<file path="src/rtl/mul_rr_sched.sv">
// mul_rr_sched: round-robin sharing of one external registered multiplier among NREQ requesters.
module mul_rr_sched #(
   parameter int NREQ    = 4,
   parameter int W       = 8,
   parameter int MUL_LAT = 1
) (
   input  logic                clk,
   input  logic                rst,
   input  logic                en,
   input  logic [NREQ-1:0]     req_valid,
   input  logic [NREQ*W-1:0]   req_a,
   input  logic [NREQ*W-1:0]   req_b,
   output logic [NREQ-1:0]     req_ready,
   output logic [W-1:0]        mul_a,
   output logic [W-1:0]        mul_b,
   input  logic [2*W-1:0]      mul_c,
   output logic [NREQ-1:0]     rsp_valid,
   output logic [2*W-1:0]      rsp_data,
   output logic                busy
);
   localparam int PW = $clog2(NREQ);

   logic [PW-1:0]   ptr;
   logic [PW-1:0]   win;
   logic [PW:0]     idx;
   logic            found;
   logic            hs;
   logic [NREQ-1:0] tag [0:MUL_LAT];

   // first valid requester at or after ptr, wrapping modulo NREQ
   always_comb begin
      found = 1'b0;
      win   = '0;
      idx   = '0;
      for (int k = 0; k < NREQ; k++) begin
         idx = {1'b0, ptr} + (PW+1)'(k);
         idx = (idx >= (PW+1)'(NREQ)) ? idx - (PW+1)'(NREQ) : idx;
         if (!found && req_valid[idx[PW-1:0]]) begin
            found = 1'b1;
            win   = idx[PW-1:0];
         end
      end
   end

   assign req_ready = (en && found && !rst) ? ({{(NREQ-1){1'b0}}, 1'b1} << win) : '0;
   assign hs        = |req_ready;

   always_ff @(posedge clk or posedge rst) begin
      if (rst) begin
         ptr   <= '0;
         mul_a <= '0;
         mul_b <= '0;
         for (int s = 0; s <= MUL_LAT; s++) tag[s] <= '0;
      end else begin
         tag[0] <= req_ready;
         for (int s = 1; s <= MUL_LAT; s++) tag[s] <= tag[s-1];
         if (hs) begin
            ptr   <= (win == PW'(NREQ-1)) ? '0 : win + PW'(1);
            mul_a <= req_a[win*W +: W];
            mul_b <= req_b[win*W +: W];
         end
      end
   end

   always_comb begin
      busy = 1'b0;
      for (int s = 0; s <= MUL_LAT; s++) busy = busy | (|tag[s]);
   end

   assign rsp_valid = tag[MUL_LAT];
   assign rsp_data  = (|rsp_valid) ? mul_c : '0;
endmodule

</file>
<file path="config.mk">
export PLATFORM = ihp-sg13g2
export DESIGN_NAME = mul_rr_sched
export DESIGN_NICKNAME = d
export VERILOG_FILES = /design/src/rtl/mul_rr_sched.sv
export SDC_FILE = /design/constraint.sdc
export NUM_CORES = 1
export LEC_CHECK = 0
export BUFFER_PORTS_ARGS = -buffer_cell sg13g2_buf_2
export CAP_MARGIN = 20
export CORE_MARGIN = 20
export CORE_UTILIZATION = 47
export CTS_CLUSTER_SIZE = 8
export DETAILED_ROUTE_END_ITERATION = 8
export PLACE_DENSITY = 0.84
export SLEW_MARGIN = 20
export SYNTH_ARGS = -nofsm -noshare
export SYNTH_HDL_FRONTEND = slang
export SYNTH_SLANG_ARGS = --single-unit
</file>
<file path="constraint.sdc">
create_clock -name clk -period 1.49 [get_ports clk]
set_input_delay 0.149 -clock clk [delete_from_list [all_inputs] [get_ports clk]]
set_output_delay 0.149 -clock clk [all_outputs]
set_load 0.1 [all_outputs]
</file>
<file path="ihp-sg13g2_excerpts/config.mk">
# From ihp-sg13g2/config.mk (excerpt)
# The design's config.mk overrides what is set with ?=.
export DONT_USE_CELLS += \
sg13g2_lgcp_1 \
sg13g2_sighold \
sg13g2_slgcp_1 \
sg13g2_dfrbp_2
export IO_PLACER_V ?= Metal2
export IO_PLACER_H ?= Metal3
export CORE_MARGIN ?= 17.5
export PLACE_DENSITY ?= 0.65
export MIN_ROUTING_LAYER    ?= Metal2
export MAX_ROUTING_LAYER    ?= Metal5
</file>
<file path="ihp-sg13g2_excerpts/tech.lef">
# From ihp-sg13g2/lef/sg13g2_tech.lef (excerpt)
LAYER Metal2
  TYPE ROUTING ;
  DIRECTION VERTICAL ;
  PITCH 0.48 ;
  WIDTH 0.20 ;
END Metal2
LAYER Metal3
  TYPE ROUTING ;
  DIRECTION HORIZONTAL ;
  PITCH 0.42 ;
  WIDTH 0.20 ;
END Metal3
LAYER Metal4
  TYPE ROUTING ;
  DIRECTION VERTICAL ;
  PITCH 0.48 ;
  WIDTH 0.20 ;
END Metal4
LAYER Metal5
  TYPE ROUTING ;
  DIRECTION HORIZONTAL ;
  PITCH 0.42 ;
  WIDTH 0.20 ;
END Metal5
# From ihp-sg13g2/lef/sg13g2_stdcell.lef (excerpt)
SITE CoreSite
  CLASS CORE ;
  SIZE 0.48 BY 3.78 ;
END CoreSite
</file>
<file path="ihp-sg13g2_excerpts/setRC.tcl">
# From ihp-sg13g2/setRC.tcl (excerpt)
# Resistance in kohm and capacitance in pF, per um of wire. Final timing uses extracted values instead.
set_layer_rc -layer Metal2 -resistance 2.53519E-03 -capacitance 1.69121E-04
set_layer_rc -layer Metal3 -resistance 1.54329E-03 -capacitance 1.82832E-04
set_layer_rc -layer Metal4 -resistance 6.31424E-04 -capacitance 1.66454E-04
set_layer_rc -layer Metal5 -resistance 6.84051E-04 -capacitance 8.57431E-05
set_wire_rc -signal -resistance 2.07259E-03 -capacitance 1.73072E-04
set_wire_rc -clock -resistance 2.48603E-03 -capacitance 1.44812E-04
</file>
<file path="ihp-sg13g2_excerpts/cells.lib">
/* Parts of the Liberty data used for synthesis and timing (excerpt, values as in the source). It
   holds, for a selection of cell families, the type with the most total area after synthesis of the
   first run. It also covers part of the worst setup path after layout of the first run. Delay
   tables are given for some arcs of that path. The other tables are samples, cut to their first
   index points. Everything else is left out. */
/* ihp-sg13g2/lib/sg13g2_stdcell_typ_1p20V_25C.lib */
library (sg13g2_stdcell_typ_1p20V_25C) {
  delay_model : table_lookup;
  capacitive_load_unit (1,pf);
  leakage_power_unit : "1pW";
  time_unit : "1ns";
  voltage_unit : "1V";
  nom_temperature : 25;
  nom_voltage : 1.2;
  operating_conditions (sg13g2_stdcell_typ_1p20V_25C) {
    process : 1;
    temperature : 25;
    voltage : 1.2;
  }
  lu_table_template (TIMING_DELAY_7x7ds1) {
    variable_1 : input_net_transition;
    variable_2 : total_output_net_capacitance;
  }
  power_lut_template (passive_POWER_7x1ds1) {
    variable_1 : input_transition_time;
  }
  cell (sg13g2_a21oi_1) {
    area : 9.072;
    cell_leakage_power : 114.477;
    pin (Y) {
      direction : "output";
      function : "!((A1*A2)+B1)";
    }
    pin (A1) {
      direction : "input";
      capacitance : 0.00301392;
    }
    pin (A2) {
      direction : "input";
      capacitance : 0.00304949;
    }
    pin (B1) {
      direction : "input";
      capacitance : 0.00287829;
    }
  }
  cell (sg13g2_and2_1) {
    area : 9.072;
    pin (X) {
      direction : "output";
      function : "(A*B)";
      timing () {
        related_pin : "B";
        timing_sense : positive_unate;
        timing_type : combinational;
        cell_rise (TIMING_DELAY_7x7ds1) {
          index_1 ("0.0186, 0.0966, 0.174, 0.3294, 0.6408, 1.263, 2.5074");
          index_2 ("0.001, 0.0234, 0.039, 0.0648, 0.108, 0.18, 0.3");
          values ( \
            "0.0708644, 0.139707, 0.183297, 0.254913, 0.374553, 0.573992, 0.906072", \
            "0.101782, 0.171414, 0.21506, 0.286705, 0.406499, 0.60576, 0.938076", \
            "0.12286, 0.19369, 0.237393, 0.309169, 0.428788, 0.628273, 0.960245", \
            "0.153264, 0.226618, 0.270243, 0.341977, 0.461873, 0.661303, 0.993491", \
            "0.194895, 0.275986, 0.319144, 0.390797, 0.510158, 0.709518, 1.04161", \
            "0.249501, 0.343695, 0.388548, 0.460117, 0.57928, 0.778562, 1.11102", \
            "0.321032, 0.436225, 0.485923, 0.559083, 0.679413, 0.879465, 1.2122" \
          );
        }
      }
    }
    pin (A) {
      direction : "input";
      capacitance : 0.00254256;
    }
    pin (B) {
      direction : "input";
      capacitance : 0.00253612;
    }
  }
  cell (sg13g2_buf_4) {
    area : 14.5152;
    pin (X) {
      direction : "output";
      function : "A";
      timing () {
        related_pin : "A";
        timing_sense : positive_unate;
        timing_type : combinational;
        cell_rise (TIMING_DELAY_7x7ds1) {
          index_1 ("0.0186, 0.0966, 0.174, 0.3294, 0.6408, 1.263, 2.5074");
          index_2 ("0.001, 0.0936, 0.156, 0.2592, 0.432, 0.72, 1.2");
          values ( \
            "0.0708627, 0.146472, 0.190494, 0.262318, 0.382614, 0.582578, 0.915767", \
            "0.112562, 0.189354, 0.233147, 0.305124, 0.425221, 0.625319, 0.958699", \
            "0.142069, 0.221334, 0.264958, 0.336668, 0.456993, 0.657009, 0.989728", \
            "0.186016, 0.270647, 0.313167, 0.384914, 0.504516, 0.704125, 1.03711", \
            "0.250398, 0.343617, 0.387176, 0.458528, 0.576566, 0.774763, 1.10751", \
            "0.343592, 0.452729, 0.497676, 0.567669, 0.685707, 0.882699, 1.21466", \
            "0.476174, 0.609273, 0.659483, 0.731131, 0.84833, 1.04444, 1.3752" \
          );
        }
      }
    }
    pin (A) {
      direction : "input";
      capacitance : 0.00370215;
    }
  }
  cell (sg13g2_dfrbpq_1) {
    area : 48.9888;
    cell_leakage_power : 510.516;
    pin (Q) {
      direction : "output";
      function : "IQ";
      timing () {
        related_pin : "CLK";
        timing_sense : non_unate;
        timing_type : rising_edge;
        cell_fall (TIMING_DELAY_7x7ds1) {
          index_1 ("0.0186, 0.0966, 0.174, 0.3294, 0.6408, 1.263, 2.5074");
          index_2 ("0.001, 0.0234, 0.039, 0.0648, 0.108, 0.18, 0.3");
          values ( \
            "0.154285, 0.209118, 0.243731, 0.300859, 0.396453, 0.555453, 0.820278", \
            "0.191894, 0.246853, 0.281603, 0.338701, 0.434144, 0.593605, 0.857955", \
            "0.217177, 0.272107, 0.306819, 0.363899, 0.459339, 0.618299, 0.883161", \
            "0.253708, 0.308658, 0.343414, 0.400468, 0.495945, 0.654813, 0.919667", \
            "0.304544, 0.359502, 0.394272, 0.451322, 0.546755, 0.705678, 0.97054", \
            "0.373717, 0.428682, 0.463415, 0.520528, 0.615938, 0.774976, 1.03977", \
            "0.460282, 0.51517, 0.549932, 0.607023, 0.702482, 0.861511, 1.12629" \
          );
        }
      }
    }
    pin (CLK) {
      direction : "input";
      capacitance : 0.00276968;
      internal_power () {
        rise_power (passive_POWER_7x1ds1) {
          index_1 ("0.0186, 0.0966");
          values ( \
            "0.0110468, 0.0106605" \
          );
        }
      }
    }
    pin (D) {
      direction : "input";
      capacitance : 0.00141962;
    }
    pin (RESET_B) {
      direction : "input";
      capacitance : 0.00508666;
    }
    ff (IQ,IQN) {
      clear : "RESET_B'";
      clocked_on : "CLK";
      next_state : "D";
    }
  }
  cell (sg13g2_mux2_2) {
    area : 19.9584;
    cell_leakage_power : 309.292;
    pin (X) {
      direction : "output";
      function : "(!S*A0)+(S*A1)";
    }
    pin (A0) {
      direction : "input";
      capacitance : 0.00277208;
    }
    pin (A1) {
      direction : "input";
      capacitance : 0.00287527;
    }
    pin (S) {
      direction : "input";
      capacitance : 0.00504218;
    }
  }
  cell (sg13g2_nor2_1) {
    area : 7.2576;
    cell_leakage_power : 82.9235;
    pin (Y) {
      direction : "output";
      function : "!(A+B)";
    }
    pin (A) {
      direction : "input";
      capacitance : 0.00304068;
    }
    pin (B) {
      direction : "input";
      capacitance : 0.00291906;
    }
  }
}
</file>
# Cells and area after synthesis of the first run, for the excerpt's cell types
# synth_cells_by_type
cell_type	n	total_area_um2
dfrbpq_1	26	1273.7
a21oi_1	40	362.9
nor2_1	31	225.0
mux2_2	11	219.5
buf_4	5	72.6
and2_1	2	18.1
other types (22)	139	1391.6
total	254	3563.4

# Worst setup path after layout of the first run, arc by arc
# Loads are pin plus wire capacitance. Wire resistance can move a delay away from a plain table lookup.
# layout_path_start
path_type	register to output
launch_clk_at_ns	0.1893
# layout_path_arcs
cell_type	pins	edges	wire_delay_in_ns	in_slew_ns	fanout	load_pF	arc_delay_ns	out_arrival_ns
dfrbpq_1	CLK->Q	rise->fall	0.0000	0.0457	6	0.0274	0.2309	0.4202
buf_1	A->X	fall->fall	0.0002	0.0896	5	0.0222	0.1360	0.5564
a21o_1	A1->X	fall->fall	0.0002	0.0776	1	0.0036	0.1220	0.6786
a221oi_1	A2->Y	fall->rise	0.0000	0.0290	1	0.0070	0.1762	0.8547
buf_4	A->X	rise->rise	0.0001	0.1542	3	0.0147	0.1461	1.0009
and2_1	B->X	rise->rise	0.0002	0.0376	2	0.0212	0.1405	1.1416
buf_16	A->X	rise->rise	0.0004	0.0975	1	0.1054	0.1139	1.2559
# layout_path_end
t_arrival_ns	1.2581
required_time_ns	1.3410
slack_ns	0.0829

==> results of run 1 <==
-- layout make-up --
type	instances	area, um2	area share
clock buffers	5	72.6	0.0148
multi-input cells	191	1950	0.396
repair buffers	159	1540	0.313
inverters	13	74.4	0.0151
clock inverters	2	10.9	0.00221
flip-flops and latches	26	1270	0.259
-- worst register-to-register path, stage delays in order, from the launching register on --
cell and delay [ns]:
dfrbpq_1 0.23, buf_1 0.14, a21o_1 0.12, a221oi_1 0.18
buf_4 0.15, buf_1 0.15, a21oi_1 0.11, a21o_1 0.13
o21ai_1 0.04
-- kinds of logic after synthesis --
family / synth area share
AOI/OAI and AO/OA: 0.230
buffers and inverters: 0.0998
muxes: 0.0871
and+or+nand+nor: 0.226
DFF: 0.357
-- cells in the final DEF (no fill, tap or decap) --
cell type / Yosys / routed
buf_2: 2 / 125
a21oi_1: 40 / 39
nor2_1: 31 / 29
buf_1: 14 / 29
dfrbpq_1: 26 / 26
nor2b_1: 21 / 21
o21ai_1: 18 / 18
a21o_1: 18 / 18
nand2_1: 14 / 14
nand2b_1: 14 / 14
inv_1: 13 / 13
mux2_2: 11 / 11
buf_4: 5 / 6
mux2_1: 5 / 5
or2_1: 4 / 4
buf_16: 1 / 4
a221oi_1: 3 / 3
inv_2: 0 / 2
a22oi_1: 2 / 2
and2_1: 2 / 2
nor2_2: 0 / 2
nor2b_2: 1 / 1
or4_1: 1 / 1
and3_1: 1 / 1
nor3_1: 1 / 1
nand3_1: 1 / 1
a21oi_2: 0 / 1
and4_1: 1 / 1
nor4_2: 1 / 1
nor4_1: 1 / 1
-- routing by layer --
layer | GRT usage | share of wire | vias up
Metal5 | 0 | 0 | -
Metal4 | 0.00148 | 0.035 | 0
Metal3 | 0.140 | 0.44 | 70
Metal2 | 0.214 | 0.52 | 952
Metal1 | - | - | 1158
-- per-stage QoR --
stage	std cells	setup WS, ns	util	power [W]
global placement	387	0.149	0.665	0.00254
CTS	394	0.0358	0.678	0.00284
global route	396	0.0165	0.681	0.00295
detailed placement	387	0.100	0.665	0.00256
finish	396	0.0829	0.681	0.00284
floorplan	254	0.0527	-	0.00225
-- state kept, by name (all words and copies together), names as in the netlist --
| signal | flops |
|---|---|
| ptr | 2 |
| tag | 4 |
| mul_a | 8 |
| rsp_valid | 4 |
| mul_b | 8 |
-- synth_stat cells, drive strengths merged --
library cell	count	area (um2)
a21oi	40	363
nor2	31	225
dfrbpq	26	1270
buf	24	285
nor2b	22	203
a21o	18	229
o21ai	18	163
mux2	16	310
nand2	14	102
nand2b	14	127
inv	13	70.8
or2	4	36.3
a221oi	3	43.5
a22oi	2	21.7
and2	2	18.1
nor4	2	32.7
and3	1	12.7
and4	1	14.5
nand3	1	9.07
nor3	1	9.07
or4	1	14.5
-- power groups by stage --
stage	clock, W	combinational (W)	sequential (W)
after CTS	0.000284	0.00141	0.00115
final	0.000275	0.00141	0.00115
after global placement	0	0.00138	0.00116
after detailed placement	0	0.00140	0.00116
after global routing	0.000305	0.00149	0.00116
after floorplan	0	0.000703	0.00155
-- worst min-delay path by stage --
| stage | end | from | slack [ns] |
|---|---|---|---|
| after global routing | mul_b[7] | req_b[7] | 0.20 |
| after detailed placement | rsp_valid[1] | tag[5] | 0.20 |
| final | mul_a[0] | req_a[16] | 0.21 |
| after global placement | rsp_valid[1] | tag[5] | 0.19 |
| after floorplan | rsp_valid[1] | tag[5] | 0.19 |
| after CTS | mul_a[0] | req_a[16] | 0.20 |
-- repair_timing --
item,4_1_cts,5_1_grt
resized for setup,2,3
setup endpoints to repair,2,3
setup buffers,0,2
gates cloned,0,0
hold endpoints to repair,0,0
==> flow_summary.json, run 1 <==
{
  "io_pins": 128,
  "avgSynthCellArea_um2": 14.0,
  "antenna_cells": 0,
  "die_area_um2": 16100,
  "core_um2": 7220,
  "power.internal_w": 0.00166,
  "power_leakage_nw": 176,
  "yosysSeqAreaShare": 0.357,
  "post_drt_wl_per_cell_um": 26.1,
  "whs_ns": 0.207,
  "dp_hpwl_um": 8770,
  "worstMarginPinSlew_ns": 0.340,
  "wl_um": 10300,
  "pwr-share-seq": 0.406,
  "first_pass_iters": 4,
  "fin_crit_ns": 1.41,
  "start_util": 0.493,
  "ctsLongestPathBuffers": 2,
  "wl_metal2_um": 5400,
  "maxCapViolations": 0,
  "min_path_cells": 4,
  "clock_latency_ns": 0.19,
  "yosysWarnings": 1,
  "crit_end": "req_ready[1]",
  "tns_ns": 0,
  "fin_worst_skew_ns": 0.00617,
  "cts.sinks": 26,
  "via_per_inst": 5.51,
  "antenna_found_initial": 0,
  "die_x_um": 127,
  "crit_type": "register to primary output",
  "max_stage_delay_ns": 0.23,
  "comb_power_share": 0.497,
  "cts-root-buf": "buf_4",
  "cp.arrival_ns": 1.26,
  "nFillCells": 388,
  "cts_tree": "built",
  "grt_use_total": 0.0865,
  "netlist_area_um2": 3560,
  "slowest_stage": "dfrbpq_1",
  "path_cells": "buf_1, a21o_1, a221oi_1, buf_4, and2_1, buf_16",
  "cp_top_family": "buffers and inverters",
  "regToRegStartpoint": "ptr[1]",
  "drv_fanout": 0,
  "drc": 0,
  "stdcell_area_um2": 4920,
  "setup_viol": 0,
  "ctsHoldBuffers": 0,
  "cellPowerDensity_nw_per_um2": 577,
  "htree_levels": 2,
  "yosys_register_bits": 26,
  "numPortBuffers": 127,
  "syn2layout_area_growth_pct": 38.0,
  "hold_class": "input pin to register",
  "irDropWorstVdd_mv": 4.74,
  "ant_nets": 0,
  "grt_start_max_net_pins": 9,
  "wl_metal4_um": 364,
  "post-route-period-util": 0.944,
  "required_ns": 1.34,
  "syn_inst": 254,
  "drv_slew": 0,
  "finalNetCount": 483,
  "drtIter0Drc": 130,
  "cp-end-kind": "primary output",
  "status": "finished, final reports clean",
  "worst-path-stages": 6,
  "gp_congestion": 0.593,
  "p_sw_w": 0.00118,
  "tap_cells": 0,
  "grt_pass1_wl_um": 15400,
  "startpoint_type": "register",
  "slew_headroom": 0.864,
  "hold_viol": 0,
  "max_freq_mhz": 711,
  "dieHeight_um": 127,
  "wl_metal3_um": 4580,
  "rsz0062_at_grt": "false",
  "ys_types": 28,
  "first_global_vias": 2268,
  "row_count": 22,
  "cts.clk_slew.worst_paths_ns": 0.05,
  "gr-total-overflow": 0,
  "layout-drive-gt1-share": 0.386,
  "swShare": 0.414,
  "placed_cell_area_um2": 4800,
  "vias": 2180,
  "rrSetupSlack_ns": 0.13,
  "worstSetupStartpoint": "ptr[1]",
  "ff2ff_path_depth": 8,
  "syn_nets": 341,
  "rr_endpoint": "mul_b[6]",
  "clkPwrFrac": 0.097,
  "critPathBufInv": 3,
  "crit_fanout": 6,
  "cts-buffers-inserted": 5
}
Power figures use the tool's default switching activity.
==> run 2: changes to the inputs <==
--- a/config.mk
+++ b/config.mk
@@ -12,6 +12,7 @@
 export CTS_CLUSTER_SIZE = 8
 export DETAILED_ROUTE_END_ITERATION = 8
 export PLACE_DENSITY = 0.84
+export RECOVER_POWER = 50
 export SLEW_MARGIN = 20
 export SYNTH_ARGS = -nofsm -noshare
 export SYNTH_HDL_FRONTEND = slang
==> run 2 against run 1 <==
  * Count of clock-buffer cells in the layout is the same
  * Via count shrank 0.64%
  * Clock power is essentially flat
  * Worst hold slack is essentially flat
  * Critical path type unchanged
  * Critical endpoint unchanged
  * Largest power group unchanged
==> flow_summary.json, run 2 (synthesis gave the netlist of run 1 again) <==
{
  "hold_class": "input pin to register",
  "tns_ns": 0,
  "finalNetCount": 483,
  "grt_start_max_net_pins": 9,
  "first_global_vias": 2268,
  "cp.arrival_ns": 1.26,
  "grt_pass1_wl_um": 15400,
  "worstSetupStartpoint": "ptr[1]",
  "holdCritStartpoint": "req_a[16]",
  "maxCapViolations": 0,
  "cp-end-kind": "primary output",
  "grt_use_total": 0.0865,
  "dieHeight_um": 127,
  "drv_slew": 0,
  "die_area_um2": 16100,
  "drv_fanout": 0,
  "dp_worst_setup_slack_ns": 0.100,
  "cts_tree": "built",
  "io_pins": 128,
  "required_ns": 1.34,
  "crit_type": "register to primary output",
  "regToRegStartpoint": "ptr[1]",
  "cts-root-buf": "buf_4",
  "rr_endpoint": "mul_a[4]",
  "via_per_inst": 5.47,
  "numPortBuffers": 127,
  "post_drt_wl_per_cell_um": 26.2,
  "ant_nets": 0,
  "final_common_cell": "buf_2",
  "cts-buffers-inserted": 5,
  "crit_fanout": 6,
  "drtIter0Drc": 112,
  "crit_end": "req_ready[1]",
  "irDropWorstVdd_mv": 5.32,
  "row_count": 22,
  "gp_congestion": 0.593,
  "rrSetupSlack_ns": 0.13,
  "gr-total-overflow": 0,
  "max_freq_mhz": 712,
  "vias": 2166,
  "htree_levels": 2,
  "slew_headroom": 0.824,
  "startpoint_type": "register",
  "post-route-period-util": 0.943,
  "syn2layout_area_growth_pct": 37.2,
  "die_x_um": 127,
  "drc": 0,
  "layout-drive-gt1-share": 0.343,
  "cellPowerDensity_nw_per_um2": 576,
  "ctsLongestPathBuffers": 2,
  "status": "finished, final reports clean",
  "worstMarginPinSlew_ns": 0.441,
  "wl_metal4_um": 333,
  "dp_hpwl_um": 8770,
  "fin_worst_skew_ns": 0.00637,
  "final_cell_mix": "buf_2, buf_1, a21oi_1",
  "core_um2": 7220,
  "wl_metal2_um": 5450,
  "cts.sinks": 26,
  "power_leakage_nw": 176,
  "rsz0062_at_grt": "false",
  "top_regs": "mul_a x8, mul_b x8",
  "wl_metal3_um": 4590,
  "ff2ff_path_depth": 6,
  "tap_cells": 0,
  "hold_viol": 0,
  "setup_viol": 0,
  "antenna_found_initial": 0,
  "cts.clk_slew.worst_paths_ns": 0.05,
  "antenna_cells": 0,
  "first_pass_iters": 4,
  "start_util": 0.493,
  "wl_um": 10400,
  "clock_latency_ns": 0.19,
  "final.setup.worst_slack_ns": 0.0846,
  "fin_crit_ns": 1.41
}
[run 2: how the worst min path moves through the flow]
stage | endpoint | slack [ns] | cells past startpoint
final | mul_a[0] | 0.21 | 4
after global routing | mul_b[7] | 0.20 | 4
after CTS | mul_a[0] | 0.20 | 4
after detailed placement | rsp_valid[1] | 0.20 | 0
after global placement | rsp_valid[1] | 0.19 | 0
after floorplan | rsp_valid[1] | 0.19 | 0
[run 2: per-stage QoR]
step / util / instances / hold slack (ns) / instance area (um2) / power, W
final: 0.677 / 396 / 0.207 / 4890 / 0.00282
after global placement: 0.665 / 387 / 0.194 / 4800 / 0.00254
after global routing: 0.677 / 396 / 0.204 / 4890 / 0.00293
after CTS: 0.678 / 394 / 0.198 / 4900 / 0.00284
after detailed placement: 0.665 / 387 / 0.198 / 4800 / 0.00256
after floorplan: - / 254 / 0.193 / 3570 / 0.00225
[run 2: what timing repair did]
item,in CTS,in global routing
setup buffers,0,2
hold buffers,0,0
resized for setup,2,3
setup endpoints to repair,2,3
gates cloned,0,0
[run 2: critical path, cell delays in order (launching register included)]
cell and delay (ns):
dfrbpq_1 0.23, buf_1 0.14, a21o_1 0.12, a221oi_1 0.18
buf_4 0.14, and2_1 0.14, buf_16 0.11
[run 2: layout make-up]
class	instances	area (um2)
Clock inverter	2	10.9
Timing Repair Buffer	159	1510
Multi-Input combinational cell	191	1950
Inverter	13	72.6
Fill cell	400	2340
Clock buffer	5	72.6
Sequential cell	26	1270
[run 2: routing by layer]
layer | vias to the layer above | share of wire | track usage
Metal5 | - | 0 | 0
Metal2 | 943 | 0.53 | 0.214
Metal1 | 1157 | - | -
Metal4 | 0 | 0.032 | 0.00148
Metal3 | 66 | 0.44 | 0.140
[run 2: power by group]
group          internal, W  total (W)  switching, W
Combinational     0.000411    0.00139      0.000975
Sequential         0.00110    0.00115     0.0000538
Clock             0.000128   0.000276      0.000147
==> run 3: changes to the inputs <==
==> constraint.sdc (replaced) <==
create_clock -name clk -period 1.49 [get_ports clk]
set_input_delay 0.298 -clock clk [delete_from_list [all_inputs] [get_ports clk]]
set_output_delay 0.298 -clock clk [all_outputs]
set_load 0.1 [all_outputs]
==> run 3 against run 2 <==
  * Flip-flop and latch count is the same
  * Highest routed layer unchanged
  * Register-to-register slack lost 0.02 ns
  * Wire length grew 2.1%
  * Critical endpoint is now req_ready[3]
  * Die area is the same
  * Non-clock buffer count grew 5
  * Combinational power is essentially flat
  * Clock power is essentially flat
  * First-iteration DRC count grew 17%
  * Largest cell class unchanged
  * Sequential share of layout area shrank 0.44 points
==> flow_summary.json, run 3 (synthesis gave the netlist of run 1 again) <==
{
  "use_metal4": 0,
  "die_x_um": 127,
  "ctsHoldBuffers": 0,
  "syn2layout_area_growth_pct": 39.5,
  "max_freq_mhz": 697,
  "slowest_stage": "and4_2",
  "worstSetupStartpoint": "req_valid[2]",
  "cp.arrival_ns": 1.14,
  "die_area_um2": 16100,
  "antenna_cells": 0,
  "row_count": 22,
  "tap_cells": 0,
  "grt_start_max_net_pins": 9,
  "finalNetCount": 488,
  "startpoint_type": "input pin",
  "cts-buffers-inserted": 5,
  "cellPowerDensity_nw_per_um2": 573,
  "crit_end": "req_ready[3]",
  "io_pins": 128,
  "clock_latency_ns": 0.19,
  "cp-end-kind": "primary output",
  "regToRegStartpoint": "ptr[1]",
  "first_global_vias": 2214,
  "via_per_inst": 5.41,
  "crit_type": "input pin to primary output",
  "ant_nets": 0,
  "rsz0062_at_grt": "false",
  "cts.sinks": 26,
  "numPortBuffers": 127,
  "busiest_layer": "Metal2",
  "slew_headroom": 0.825,
  "status": "finished, final reports clean",
  "metal3_usage": 0.134,
  "drtIter0Drc": 131,
  "dp_hpwl_um": 8960,
  "start_util": 0.493,
  "post_drt_wl_per_cell_um": 26.4,
  "grt_use_total": 0.0864,
  "fin_crit_ns": 1.43,
  "setup_viol": 0,
  "maxCapViolations": 0,
  "crit_fanout": 7,
  "final_cell_mix": "buf_2, buf_1, a21oi_1",
  "layout-drive-gt1-share": 0.354,
  "wl_um": 10600,
  "grt_pass1_wl_um": 15200,
  "rrSetupSlack_ns": 0.11,
  "drc": 0,
  "top_regs": "mul_a x8, mul_b x8",
  "hold_viol": 0,
  "path_cells": "buf_2, buf_1, or4_1, and3_1, and4_2, buf_16",
  "drv_slew": 0,
  "max_stage_delay_ns": 0.23,
  "hold_class": "register to register",
  "gp_congestion": 0.587,
  "first_pass_iters": 4,
  "cts.clk_slew.worst_paths_ns": 0.05,
  "final_common_cell": "buf_2",
  "required_ns": 1.19,
  "whs_ns": 0.212,
  "cts-root-buf": "buf_4",
  "irDropWorstVdd_mv": 6.53,
  "dieHeight_um": 127,
  "tns_ns": 0,
  "grt_util_metal2": 0.222,
  "antenna_found_initial": 0,
  "fin_worst_skew_ns": 0.00227,
  "post-route-period-util": 0.963,
  "core_um2": 7220,
  "ctsLongestPathBuffers": 2,
  "htree_levels": 2,
  "rr_endpoint": "mul_a[6]",
  "vias": 2171,
  "gr-total-overflow": 0,
  "drv_fanout": 0,
  "worstMarginPinSlew_ns": 0.440,
  "cts_tree": "built",
  "power_leakage_nw": 172,
  "ff2ff_path_depth": 7
}
run 3: cell types whose count changed in the layout (fill, tap and decap cells not counted), sizes merged:
| cell | change |
|---|---|
| buf | +5 |
run 3: final cells by class:
cell class	instances	area, um2
Clock buffer	5	72.6
Fill cell	392	2250
Sequential cell	26	1270
Multi-Input combinational cell	191	1950
Inverter	13	70.8
Clock inverter	2	10.9
Timing Repair Buffer	164	1590
run 3: critical path, delay by kind of cell:
kind / cells / cell delay [ns]
buf+inv: 3 / 0.33
simple gates: 3 / 0.51
run 3: worst min path at each step:
stage / start / end / slack [ns] / cells past startpoint
after CTS: tag[5] / rsp_valid[1] / 0.21 / 0
after global placement: tag[4] / rsp_valid[0] / 0.19 / 0
after detailed placement: tag[5] / rsp_valid[1] / 0.20 / 0
after global routing: tag[5] / rsp_valid[1] / 0.22 / 0
after floorplan: tag[5] / rsp_valid[1] / 0.19 / 0
final: tag[5] / rsp_valid[1] / 0.21 / 0
run 3: report_power, final:
part           internal, W  switching [W]  total (W)
sequential         0.00110      0.0000541    0.00115
clock             0.000128       0.000148   0.000276
combinational     0.000439       0.000979    0.00142
run 3: timing repair:
action | 4_1_cts | 5_1_grt
gates resized for setup | 0 | 2
setup buffers | 0 | 4
setup endpoints to repair | 0 | 2
run 3: routing by layer:
| layer | vias to the layer above | wire, um |
|---|---|---|
| Metal1 | 1164 | - |
| Metal3 | 54 | 4580 |
| Metal5 | - | 0 |
| Metal2 | 953 | 5800 |
| Metal4 | 0 | 203 |
run 3: through the flow:
step | util | std cells | power, W | setup slack [ns] | cell area, um2
floorplan | - | 254 | 0.00225 | 0.0218 | 3580
detailed placement | 0.675 | 390 | 0.00259 | 0.00854 | 4870
CTS | 0.686 | 397 | 0.00286 | 0.000188 | 4960
global placement | 0.675 | 390 | 0.00257 | 0.0389 | 4870
finish | 0.688 | 401 | 0.00285 | 0.0553 | 4970
global route | 0.688 | 401 | 0.00297 | 0.000649 | 4970
